===== src/rtl/stereo_mix_sched.sv =====
// FM stereo matrix scheduler: one shared adder/subtractor turns (L+R, L-R) pairs into left/right words.
// Define STEREO_SAT_EN for saturating arithmetic and the sticky sat_flag output; otherwise results wrap.
module stereo_mix_sched #(
    parameter int DATA_WIDTH  = 32,
    parameter int COUNT_WIDTH = 16
) (
    input  logic                   clock,
    input  logic                   reset,
    input  logic [DATA_WIDTH-1:0]  lpr_dout,
    input  logic                   lpr_empty,
    output logic                   lpr_rd_en,
    input  logic [DATA_WIDTH-1:0]  lmr_dout,
    input  logic                   lmr_empty,
    output logic                   lmr_rd_en,
    input  logic                   mono,
    output logic [DATA_WIDTH-1:0]  left_din,
    input  logic                   left_full,
    output logic                   left_wr_en,
    output logic [DATA_WIDTH-1:0]  right_din,
    input  logic                   right_full,
    output logic                   right_wr_en,
    output logic [COUNT_WIDTH-1:0] pair_count
`ifdef STEREO_SAT_EN
    ,
    output logic                   sat_flag
`endif
);

    typedef enum logic [1:0] {
        S_FETCH = 2'd0,
        S_LEFT  = 2'd1,
        S_RIGHT = 2'd2
    } state_t;

    state_t                state, state_nxt;
    logic [DATA_WIDTH-1:0] lpr_q, lmr_q;
    logic                  mono_q;
    logic                  fetch;
    logic                  alu_sub;
    logic [DATA_WIDTH-1:0] alu_b, alu_sum, alu_res;

    // Shared ALU: mono zeroes the L-R operand so both channels carry L+R.
    assign alu_sub = (state == S_RIGHT);
    assign alu_b   = mono_q ? '0 : lmr_q;
    assign alu_sum = alu_sub ? (lpr_q - alu_b) : (lpr_q + alu_b);

`ifdef STEREO_SAT_EN
    logic alu_ovf;
    // For subtract, the effective second operand is -b, so its sign is inverted.
    assign alu_ovf = (lpr_q[DATA_WIDTH-1] == (alu_b[DATA_WIDTH-1] ^ alu_sub)) &&
                     (alu_sum[DATA_WIDTH-1] != lpr_q[DATA_WIDTH-1]);
    assign alu_res = alu_ovf ? {lpr_q[DATA_WIDTH-1], {(DATA_WIDTH-1){~lpr_q[DATA_WIDTH-1]}}}
                             : alu_sum;
`else
    assign alu_res = alu_sum;
`endif

    always_comb begin
        state_nxt   = state;
        fetch       = 1'b0;
        left_wr_en  = 1'b0;
        right_wr_en = 1'b0;
        left_din    = '0;
        right_din   = '0;
        case (state)
            S_FETCH: begin
                if (!lpr_empty && !lmr_empty) begin
                    fetch     = 1'b1;
                    state_nxt = S_LEFT;
                end
            end
            S_LEFT: begin
                if (!left_full) begin
                    left_wr_en = 1'b1;
                    left_din   = alu_res;
                    state_nxt  = S_RIGHT;
                end
            end
            S_RIGHT: begin
                if (!right_full) begin
                    right_wr_en = 1'b1;
                    right_din   = alu_res;
                    // Refetch in the same cycle keeps the 2-cycle-per-pair cadence.
                    if (!lpr_empty && !lmr_empty) begin
                        fetch     = 1'b1;
                        state_nxt = S_LEFT;
                    end else begin
                        state_nxt = S_FETCH;
                    end
                end
            end
            default: state_nxt = S_FETCH;
        endcase
        lpr_rd_en = fetch;
        lmr_rd_en = fetch;
    end

    always_ff @(posedge clock or posedge reset) begin
        if (reset) begin
            state      <= S_FETCH;
            lpr_q      <= '0;
            lmr_q      <= '0;
            mono_q     <= 1'b0;
            pair_count <= '0;
        end else begin
            state <= state_nxt;
            if (fetch) begin
                lpr_q  <= lpr_dout;
                lmr_q  <= lmr_dout;
                mono_q <= mono;
            end
            if (right_wr_en)
                pair_count <= pair_count + 1'b1;
        end
    end

`ifdef STEREO_SAT_EN
    always_ff @(posedge clock or posedge reset) begin
        if (reset)
            sat_flag <= 1'b0;
        else if ((left_wr_en || right_wr_en) && alu_ovf)
            sat_flag <= 1'b1;
    end
`endif

endmodule

===== config.mk =====
export PLATFORM = asap7
export DESIGN_NAME = stereo_mix_sched
export DESIGN_NICKNAME = d
export VERILOG_FILES = /design/src/rtl/stereo_mix_sched.sv
export SDC_FILE = /design/constraint.sdc
export NUM_CORES = 1
export LEC_CHECK = 0
export BUFFER_PORTS_ARGS = -buffer_cell BUFx2_ASAP7_75t_R
export CAP_MARGIN = 20
export CORE_ASPECT_RATIO = 0.5
export CORE_UTILIZATION = 40
export CORNER = TC
export CTS_CLUSTER_DIAMETER = 15
export DETAILED_ROUTE_END_ITERATION = 12
export HOLD_SLACK_MARGIN = 8.0
export SYNTH_ARGS = -nofsm -noshare
export SYNTH_HDL_FRONTEND = slang
export SYNTH_SLANG_ARGS = --single-unit

===== constraint.sdc =====
# times in ps, capacitances in fF
create_clock -name clock -period 1130 [get_ports clock]
set_clock_uncertainty 20 [all_clocks]
set_input_delay 113 -clock clock [delete_from_list [all_inputs] [get_ports clock]]
set_output_delay 113 -clock clock [all_outputs]
set_load 5 [all_outputs]

==> results of run 1 <==
-- per-stage QoR --
step	utilization, %	worst slack (ps)	power, W	hold WS [ps]
after detailed placement	45.4	312	0.000708	47.7
after floorplan	-	454	0.000640	48.3
final	46.4	238	0.000778	47.5
after global routing	46.4	221	0.000809	50.1
after global placement	45.4	321	0.000705	46.1
after CTS	46.4	245	0.000780	47.8
-- cells by family (layout without fill, tap and decap cells) --
family          after synthesis  after routing  share of synthesized area [%]
compound gates              243            243                           25.6
flops                        83             83                           26.8
fa+ha+maj                    18             18                           2.14
xor+xnor                     86             86                           11.8
simple gates                352            352                           27.7
buf+inv                      97            219                           5.91
other cells                   1             83                         0.0373
-- how the worst max path moves through the flow --
| stage | depth (start not counted) | to | from |
|---|---|---|---|
| after floorplan | 16 | left_din[29] | state[1]$_DFFE_PP0P_ |
| after global placement | 15 | left_din[29] | state[1]$_DFFE_PP0P_ |
| after detailed placement | 15 | right_din[29] | state[1]$_DFFE_PP0P_ |
| after CTS | 15 | right_din[29] | state[1]$_DFFE_PP0P_ |
| after global routing | 15 | right_din[29] | state[1]$_DFFE_PP0P_ |
| final | 15 | right_din[29] | state[1]$_DFFE_PP0P_ |
-- final cells by class --
cell class                      count  area [sq um]  area share (%)
Tie cell                           83          3.63            2.73
Inverter                           43          1.92            1.45
Multi-Input combinational cell    699          78.8            59.3
Timing Repair Buffer              160          11.8            8.84
Clock buffer                       11          1.85            1.39
Clock inverter                      5         0.933           0.702
Tap cell                           88          2.57            1.93
Sequential cell                    83          31.5            23.7
-- layer usage --
metal | vias to the layer above | global-route usage (%) | routed length [um]
M2 | 5109 | 23.5 | 1210
M5 | 0 | 2.53 | 107
M7 | - | 0 | 0
M6 | 0 | 0 | 0
M1 | 3410 | - | -
M3 | 534 | 16.9 | 1270
M4 | 129 | 3.51 | 305
-- synthesized netlist by cell type (5+ instances only) --
cell type / instances / area (sq um)
AND2x2: 73 / 6.39
AND3x1: 19 / 1.66
AND4x1: 13 / 1.33
AND4x2: 10 / 1.17
AND5x1: 11 / 1.28
AO21x1: 34 / 2.97
AO221x1: 7 / 1.02
AO31x2: 7 / 1.63
AO32x1: 11 / 1.28
AOI211x1: 5 / 0.875
AOI21x1: 11 / 1.28
AOI221x1: 6 / 1.22
BUFx2: 38 / 2.77
BUFx3: 5 / 0.437
BUFx8: 5 / 0.875
DFFASRHQNx1: 83 / 31.5
INVx1: 43 / 1.88
MAJx2: 16 / 2.10
NAND2x1: 68 / 5.95
NOR2x1: 43 / 3.76
OA211x2: 19 / 2.22
OA21x2: 95 / 9.70
OA31x2: 12 / 2.62
OAI21x1: 18 / 2.10
OR2x2: 52 / 4.55
OR3x1: 40 / 3.50
OR4x1: 7 / 0.714
OR5x1: 5 / 0.583
XNOR2x2: 64 / 10.3
XOR2x2: 19 / 3.05
-- worst min-delay path: cells and delay by family (launching register included) --
kind,cells,cell delay [ps]
xor+xnor,1,10
buf+inv,1,17
flops,1,55
-- flip-flops by register name (all words and copies together) (netlist names) --
| signal | flops |
|---|---|
| lpr_q | 32 |
| mono_q | 1 |
| lmr_q | 32 |
| pair_count | 16 |
| state | 2 |
-- power by group --
part	leakage [nW]	internal (W)	switching (W)
sequential	15.5	0.000110	0.0000350
clock	3.17	0.0000345	0.0000368
combinational	80.6	0.000288	0.000274
total	99.3	0.000432	0.000346
==> reports/results.tsv, run 1 <==
metric	value	unit
Placed Area	130	sq um
Total Wirelength	2890	um
Die Y	14.1	um
Syn Inst Count	880	
row cnt	44	
hold depth	2	
IO Pins	155	
cells along the critical path	INVx1 > NAND2x1 > AOI21x1 > OA21x2 > FAx1 > FAx1 > MAJx2 > AO211x2 > OA211x2 > OA211x2 > OA21x2 > OA211x2 > XOR2x2 > AND2x2 > BUFx2	
routed length per instance	2.47	um
Avg Inst Size Synth	0.133	sq um
most common cell after layout, fill and taps aside	BUFx2	
Routed Antenna Nets	0	
fin crit period	892	ps
placed cells	1156	
max_cap viols	0	
maximum VDD drop	1.34	mV
htree depth	3	
critical path type	flop to output pin	
fin cells	1172	
most frequent cells in the layout	BUFx2, OA21x2, DFFASRHQNx1, TIEHIx1, AND2x2	
hpwl dp	2250	um
CP dominant cell by count	OA211x2	
synthesized area	117	sq um
RR Endpoint	pair_count[15]$_DFFE_PP0P_	
Slew Limit Fails	0	
Overflow after GRT	0	
Root Driver	BUFx8	
Buf/Inv on CP	2	
Seq/Total Area, Yosys	26.8	%
Inserted Clock Buffers	9	
final hold vios	0	
Setup TNS Final	0	ps
leakage power	99.3	nW
RD Place Congestion	0.569	
FF-to-FF path depth	11	
Worst Path Max Fanout	29	
Vias/cell	7.83	
top_reg_cell synth	DFFASRHQNx1	
number of global-route vias before repair	8265	
Fillers	1523	
fraction of layout cells with a size suffix above 1	52.2	%
# diodes	0	
final critical-path share of the clock period	79.0	%
CTS tree	built	
Syn. warnings	1	
Die ar.	370	sq um
CTS max path bufs	2	
Vias	9182	
Synth Register Bits	83	
post-synthesis cell type count	50	
Initial Util	40.9	%
worst r2r src	state[0]$_DFFE_PP0P_	
Slew @ Worst Pin	257	ps
PostCTS Resize Cnt	0	
TritonRoute pass-1 iters	4	
RSZ-0062 raised after global routing	false	
Clock Pin Slew Worst Setup and Hold Paths	19	ps
Slew headroom	19.7	%
Core Region	287	sq um
Port Buf Inserts	154	
final-report setup violation count	0	
Startpoint Class	flop	
Min-Delay Path Class	flop to flop	
largest net degree at the start of global routing	63	
fin nets	1152	
arrival time at the worst endpoint	759	ps
Hold Buf Count CTS	0	
Worst Setup End Kind	output pin	
Worst Hold Path EP	pair_count[15]$_DFFE_PP0P_	
P per Cell Area	5850	mW/mm^2
first-pass GRT wire length	4390	um
DRC viols	0	
GR Util All Layers	9.48	%
Finished Cell Area	133	sq um
Worst EP required	997	ps
Area Growth Syn to Fin	13.4	%
setup bufs post-CTS	0	
run status	completed	
die width	26.2	um
DR iter-0 viols	231	
Fmax achieved	1120	MHz
crit-path leading delay family	compound AO/OA/AOI/OAI gates	
min-delay src	pair_count[15]$_DFFE_PP0P_	
Worst-Skew Late Latency	57	ps
CTS Sinks	83	
CP peak stage delay	104	ps
CP max-delay cell	NAND2x1	
ys async rst share	100	%
FF-to-FF setup slack	480	ps
Power figures use the tool's default switching activity.
==> run 2: changes to the inputs <==
==> constraint.sdc (replaced) <==
# times in ps, capacitances in fF
create_clock -name clock -period 805 [get_ports clock]
set_clock_uncertainty 20 [all_clocks]
set_input_delay 80.5 -clock clock [delete_from_list [all_inputs] [get_ports clock]]
set_output_delay 80.5 -clock clock [all_outputs]
set_load 5 [all_outputs]
==> reports/results.tsv, run 2 (same netlist as run 1, synthesis figures left out) <==
metric	value	unit	change
Overflow after GRT	0		unchanged
Worst-Skew Late Latency	57	ps	about the same
Total Wirelength	2920	um	+1.1%
RSZ-0062 raised after global routing	false		
min setup slack post-route	62.9	ps	-175 ps
Layout Utilization	46.5	%	+0.12 points
DRC viols	0		unchanged
largest net degree at the start of global routing	74		+17%
RR Endpoint	pair_count[15]$_DFFE_PP0P_		
worst r2r src	state[0]$_DFFE_PP0P_		
max_cap viols	0		unchanged
Inserted Clock Buffers	9		unchanged
htree depth	3		unchanged
M3 Use GR	17.8	%	+0.82 points
Worst Path Max Fanout	28		-3.4%
Area Growth Syn to Fin	13.7	%	
CP dominant cell by count	OR3x1		
CTS tree	built		
arrival time at the worst endpoint	642	ps	-118 ps
Root Driver	BUFx8		
fin cells	1175		+0.26%
most used routing layer	M2		
fin crit period	742	ps	
# diodes	0		unchanged
DR iter-0 viols	199		-14%
cells along the critical path	INVx1 > BUFx3 > AND2x2 > AOI221x1 > AO221x2 > OR3x1 > OR3x1 > OR2x2 > OR4x1 > NAND3x1 > XNOR2x1 > AND2x4 > BUFx2		
Worst Setup End Kind	output pin		
M4 Use GR	3.30	%	-0.21 points
FF-to-FF path depth	12		+1
CP peak stage delay	79	ps	-25 ps
Worst path depth	13		-2
CTS max path bufs	2		unchanged
Slew @ Worst Pin	196	ps	-61.3 ps
Pwr Total	0.00109	W	+40%
CP max-delay cell	DFFASRHQNx1		
maximum VDD drop	2.03	mV	+52%
FF-to-FF setup slack	221	ps	-259 ps
die width	26.2	um	unchanged
Vias	9130		-0.57%
Initial Util	40.9	%	unchanged
PostCTS Resize Cnt	0		unchanged
leakage power	101	nW	+1.2%
Critical Path Source	state[1]$_DFFE_PP0P_		
first-pass GRT wire length	4410	um	+0.39%
M2 Usage GRT	23.1	%	-0.37 points
Die Y	14.1	um	unchanged
Setup TNS Final	0	ps	unchanged
RD Place Congestion	0.557		-2.0%
final hold vios	0		unchanged
P per Cell Area	8160	mW/mm^2	+40%
critical path type	flop to output pin		
TritonRoute pass-1 iters	4		unchanged
most frequent cells in the layout	BUFx2, OA21x2, DFFASRHQNx1, TIEHIx1, AND2x2		
GR Util All Layers	9.58	%	+0.10 points
Hold Buf Count CTS	1		+1
setup bufs post-CTS	0		unchanged
Clock Pin Slew Worst Setup and Hold Paths	19	ps	about the same
final-report setup violation count	0		unchanged
Routed Antenna Nets	0		unchanged
Startpoint Class	flop		
fraction of layout cells with a size suffix above 1	52.3	%	+0.13 points
Worst EP required	705	ps	-292 ps
Vias/cell	7.77		-0.82%
Die ar.	370	sq um	unchanged
crit-path leading delay family	simple AND/OR/NAND/NOR gates		
routed length per instance	2.49	um	+0.88%
hpwl dp	2300	um	+2.3%
IO Pins	155		unchanged
run status	completed		
top flop regs	lmr_q x32, lpr_q x32, pair_count x16		
Place WS	135	ps	-177 ps
Min-Delay Path Class	primary input to flop		
final critical-path share of the clock period	92.2	%	
row cnt	44		unchanged
worst setup path end	left_din[30]		
fin nets	1156		+0.35%
Slew Limit Fails	0		unchanged
Port Buf Inserts	154		unchanged
CTS Sinks	83		unchanged
Buf/Inv on CP	3		+1
number of global-route vias before repair	8293		+0.34%
most common cell after layout, fill and taps aside	BUFx2		
Fmax achieved	1350	MHz	
Core Region	287	sq um	unchanged
Slew headroom	38.8	%	+19 points
placed cells	1159		+0.26%
run 2: how the worst min path moves through the flow:
stage,startpoint,end,slack (ps),depth (start not counted)
after global placement,pair_count[15]$_DFFE_PP0P_,pair_count[15]$_DFFE_PP0P_,46,2
after floorplan,lmr_q[30]$_DFFE_PP0P_,lmr_q[30]$_DFFE_PP0P_,48,2
final,lpr_dout[19],lpr_q[19]$_DFFE_PP0P_,25,2
after detailed placement,pair_count[15]$_DFFE_PP0P_,pair_count[15]$_DFFE_PP0P_,47,2
after global routing,lpr_dout[10],lpr_q[10]$_DFFE_PP0P_,22,2
after CTS,reset,pair_count[11]$_DFFE_PP0P_,21,3
run 2: where the power goes:
group	total, W	internal [W]	leakage [nW]	switching (W)
Clock	0.0000967	0.0000476	3.06	0.0000491
Combinational	0.000790	0.000404	82.0	0.000386
Sequential	0.000201	0.000154	15.5	0.0000472
Total	0.00109	0.000605	101	0.000483
run 2: routing by layer:
metal	routed length [um]	share of wire [%]
M5	119	4.1
M3	1320	45
M7	0	0
M4	321	11
M2	1170	40
M6	0	0
run 2: layout make-up:
class / count / area (sq um)
Clock buffer: 11 / 1.85
Clock inverter: 4 / 0.423
Fill cell: 1518 / 153
Inverter: 43 / 1.92
Multi-Input combinational cell: 699 / 78.8
Sequential cell: 83 / 31.5
Tap cell: 88 / 2.57
Tie cell: 83 / 3.63
Timing Repair Buffer: 164 / 12.6
run 2: per-stage QoR:
step,instance area (sq um),hold WS (ps)
final,133,24.8
after global routing,133,21.7
after CTS,133,21.4
after detailed placement,131,46.7
after global placement,130,46.1
after floorplan,121,48.3
==> run 3: changes to the inputs <==
--- a/constraint.sdc
+++ b/constraint.sdc
@@ -3,4 +3,4 @@
 set_clock_uncertainty 20 [all_clocks]
 set_input_delay 80.5 -clock clock [delete_from_list [all_inputs] [get_ports clock]]
 set_output_delay 80.5 -clock clock [all_outputs]
-set_load 5 [all_outputs]
+set_load 10 [all_outputs]
==> reports/results.tsv, run 3 (same netlist as run 1, synthesis figures left out) <==
metric	value	unit	change
fin nets	1156		unchanged
routed length per instance	2.46	um	-1.0%
max_cap viols	0		unchanged
hold depth	2		unchanged
Clock Pin Slew Worst Setup and Hold Paths	19	ps	about the same
most frequent cells in the layout	BUFx2, OA21x2, DFFASRHQNx1, TIEHIx1, AND2x2		
RSZ-0062 raised after global routing	false		
Finished Cell Area	133	sq um	about the same
leakage power	101	nW	about the same
final hold vios	0		unchanged
Core Region	287	sq um	unchanged
Total Wirelength	2890	um	-1.0%
CP max-delay cell	DFFASRHQNx1		
# diodes	0		unchanged
top flop regs	lmr_q x32, lpr_q x32, pair_count x16		
Worst Path Max Fanout	28		unchanged
most common cell after layout, fill and taps aside	BUFx2		
cells along the critical path	INVx1 > BUFx3 > AND2x2 > AOI221x1 > AO221x2 > OR3x1 > OR3x1 > OR2x2 > OR4x1 > NAND3x1 > XNOR2x1 > AND2x4 > BUFx2		
arrival time at the worst endpoint	648	ps	+7 ps
Buf/Inv on CP	3		unchanged
Slew Limit Fails	0		unchanged
htree depth	3		unchanged
crit-path leading delay family	simple AND/OR/NAND/NOR gates		
Vias	9119		-0.12%
Overflow after GRT	0		unchanged
Initial Util	40.9	%	unchanged
fraction of layout cells with a size suffix above 1	52.3	%	unchanged
Port Buf Inserts	154		unchanged
fin cells	1175		unchanged
TritonRoute pass-1 iters	4		unchanged
Fmax achieved	1340	MHz	-0.89%
run status	completed		
Slew headroom	32.6	%	-6.2 points
P per Cell Area	8470	mW/mm^2	+3.8%
CP dominant cell by count	OR3x1		
Worst path depth	13		unchanged
Worst Setup End Kind	output pin		
Routed Antenna Nets	0		unchanged
Min-Delay Path Class	primary input to flop		
CTS tree	built		
Root Driver	BUFx8		
FF-to-FF setup slack	223	ps	+2 ps
FF-to-FF path depth	12		unchanged
first-pass GRT wire length	4400	um	-0.25%
register area	31.5	sq um	unchanged
critical path type	flop to output pin		
Inserted Clock Buffers	9		unchanged
CTS Sinks	83		unchanged
hpwl dp	2280	um	-0.89%
number of global-route vias before repair	8200		-1.1%
fin crit period	749	ps	+6.69 ps
IO Pins	155		unchanged
largest net degree at the start of global routing	69		-6.8%
Worst-Skew Late Latency	57	ps	about the same
Vias/cell	7.76		-0.12%
Critical Path Source	state[1]$_DFFE_PP0P_		
GR Util All Layers	9.52	%	-0.060 points
setup bufs post-CTS	0		unchanged
DRC viols	0		unchanged
Placed Area	131	sq um	about the same
row cnt	44		unchanged
Fillers	1539		+1.4%
DR iter-0 viols	220		+11%
Worst EP required	705	ps	about the same
placed cells	1159		unchanged
Die Y	14.1	um	unchanged
maximum VDD drop	1.86	mV	-8.4%
Setup TNS Final	0	ps	unchanged
worst r2r src	state[0]$_DFFE_PP0P_		
Slew @ Worst Pin	216	ps	+19.9 ps
Area Growth Syn to Fin	13.7	%	about the same
RR Endpoint	pair_count[15]$_DFFE_PP0P_		
CP peak stage delay	80	ps	about the same
worst setup path end	right_din[30]		
die width	26.2	um	unchanged
RD Place Congestion	0.563		+1.0%
final critical-path share of the clock period	93.0	%	+0.83 points
CTS max path bufs	2		unchanged
area taken by multi-input logic gates	78.8	sq um	unchanged
Pwr Total	0.00113	W	+3.9%
Die ar.	370	sq um	unchanged
final-report setup violation count	0		unchanged
Startpoint Class	flop		
run 3: worst min-delay path by stage:
stage / to / startpoint
final: lpr_q[7]$_DFFE_PP0P_ / lpr_dout[7]
after global routing: lpr_q[9]$_DFFE_PP0P_ / lpr_dout[9]
after floorplan: lmr_q[30]$_DFFE_PP0P_ / lmr_q[30]$_DFFE_PP0P_
after global placement: pair_count[15]$_DFFE_PP0P_ / pair_count[15]$_DFFE_PP0P_
after CTS: lpr_q[6]$_DFFE_PP0P_ / lpr_dout[6]
after detailed placement: pair_count[15]$_DFFE_PP0P_ / pair_count[15]$_DFFE_PP0P_
run 3: worst reg2reg max path: cells and delay by family, from the launching register on:
kind	cells	stage delay (ps)
and+or+nand+nor	9	376
buffers and inverters	2	94
DFF	1	63
xor gates and xnor gates	1	12
run 3: layout make-up:
class / count / area share [%]
Tie cell: 83 / 2.72
Clock buffer: 11 / 1.39
Sequential cell: 83 / 23.6
Clock inverter: 4 / 0.317
Multi-Input combinational cell: 699 / 59.1
Tap cell: 88 / 1.92
Timing Repair Buffer: 164 / 9.50
Inverter: 43 / 1.44
run 3: timing repair:
item / 4_1_cts / 5_1_grt
gates resized for setup: 0 / 0
endpoints found under the setup margin: 0 / 0
hold buffers: 1 / 0
endpoints found under the hold margin: 3 / 0
run 3: metal layers:
layer	wire length, um	vias up	GRT usage [%]
M5	132	0	2.88
M6	0	0	0
M1	-	3417	-
M3	1260	542	16.8
M7	0	-	0
M2	1200	5035	23.7
M4	294	125	3.34
run 3: per-stage QoR:
step / utilization [%] / setup WS [ps] / hold WS (ps)
CTS: 46.5 / 61.5 / 22.0
floorplan: - / 149 / 48.3
global placement: 45.4 / 135 / 46.2
global route: 46.5 / 33.3 / 20.7
detailed placement: 45.7 / 128 / 47.9
finish: 46.5 / 56.2 / 25.0
run 3: power by group:
part	switching, W	internal (W)	leakage (nW)
clock	0.0000492	0.0000477	3.06
combinational	0.000428	0.000404	82.0
sequential	0.0000471	0.000154	15.5
total	0.000524	0.000606	101
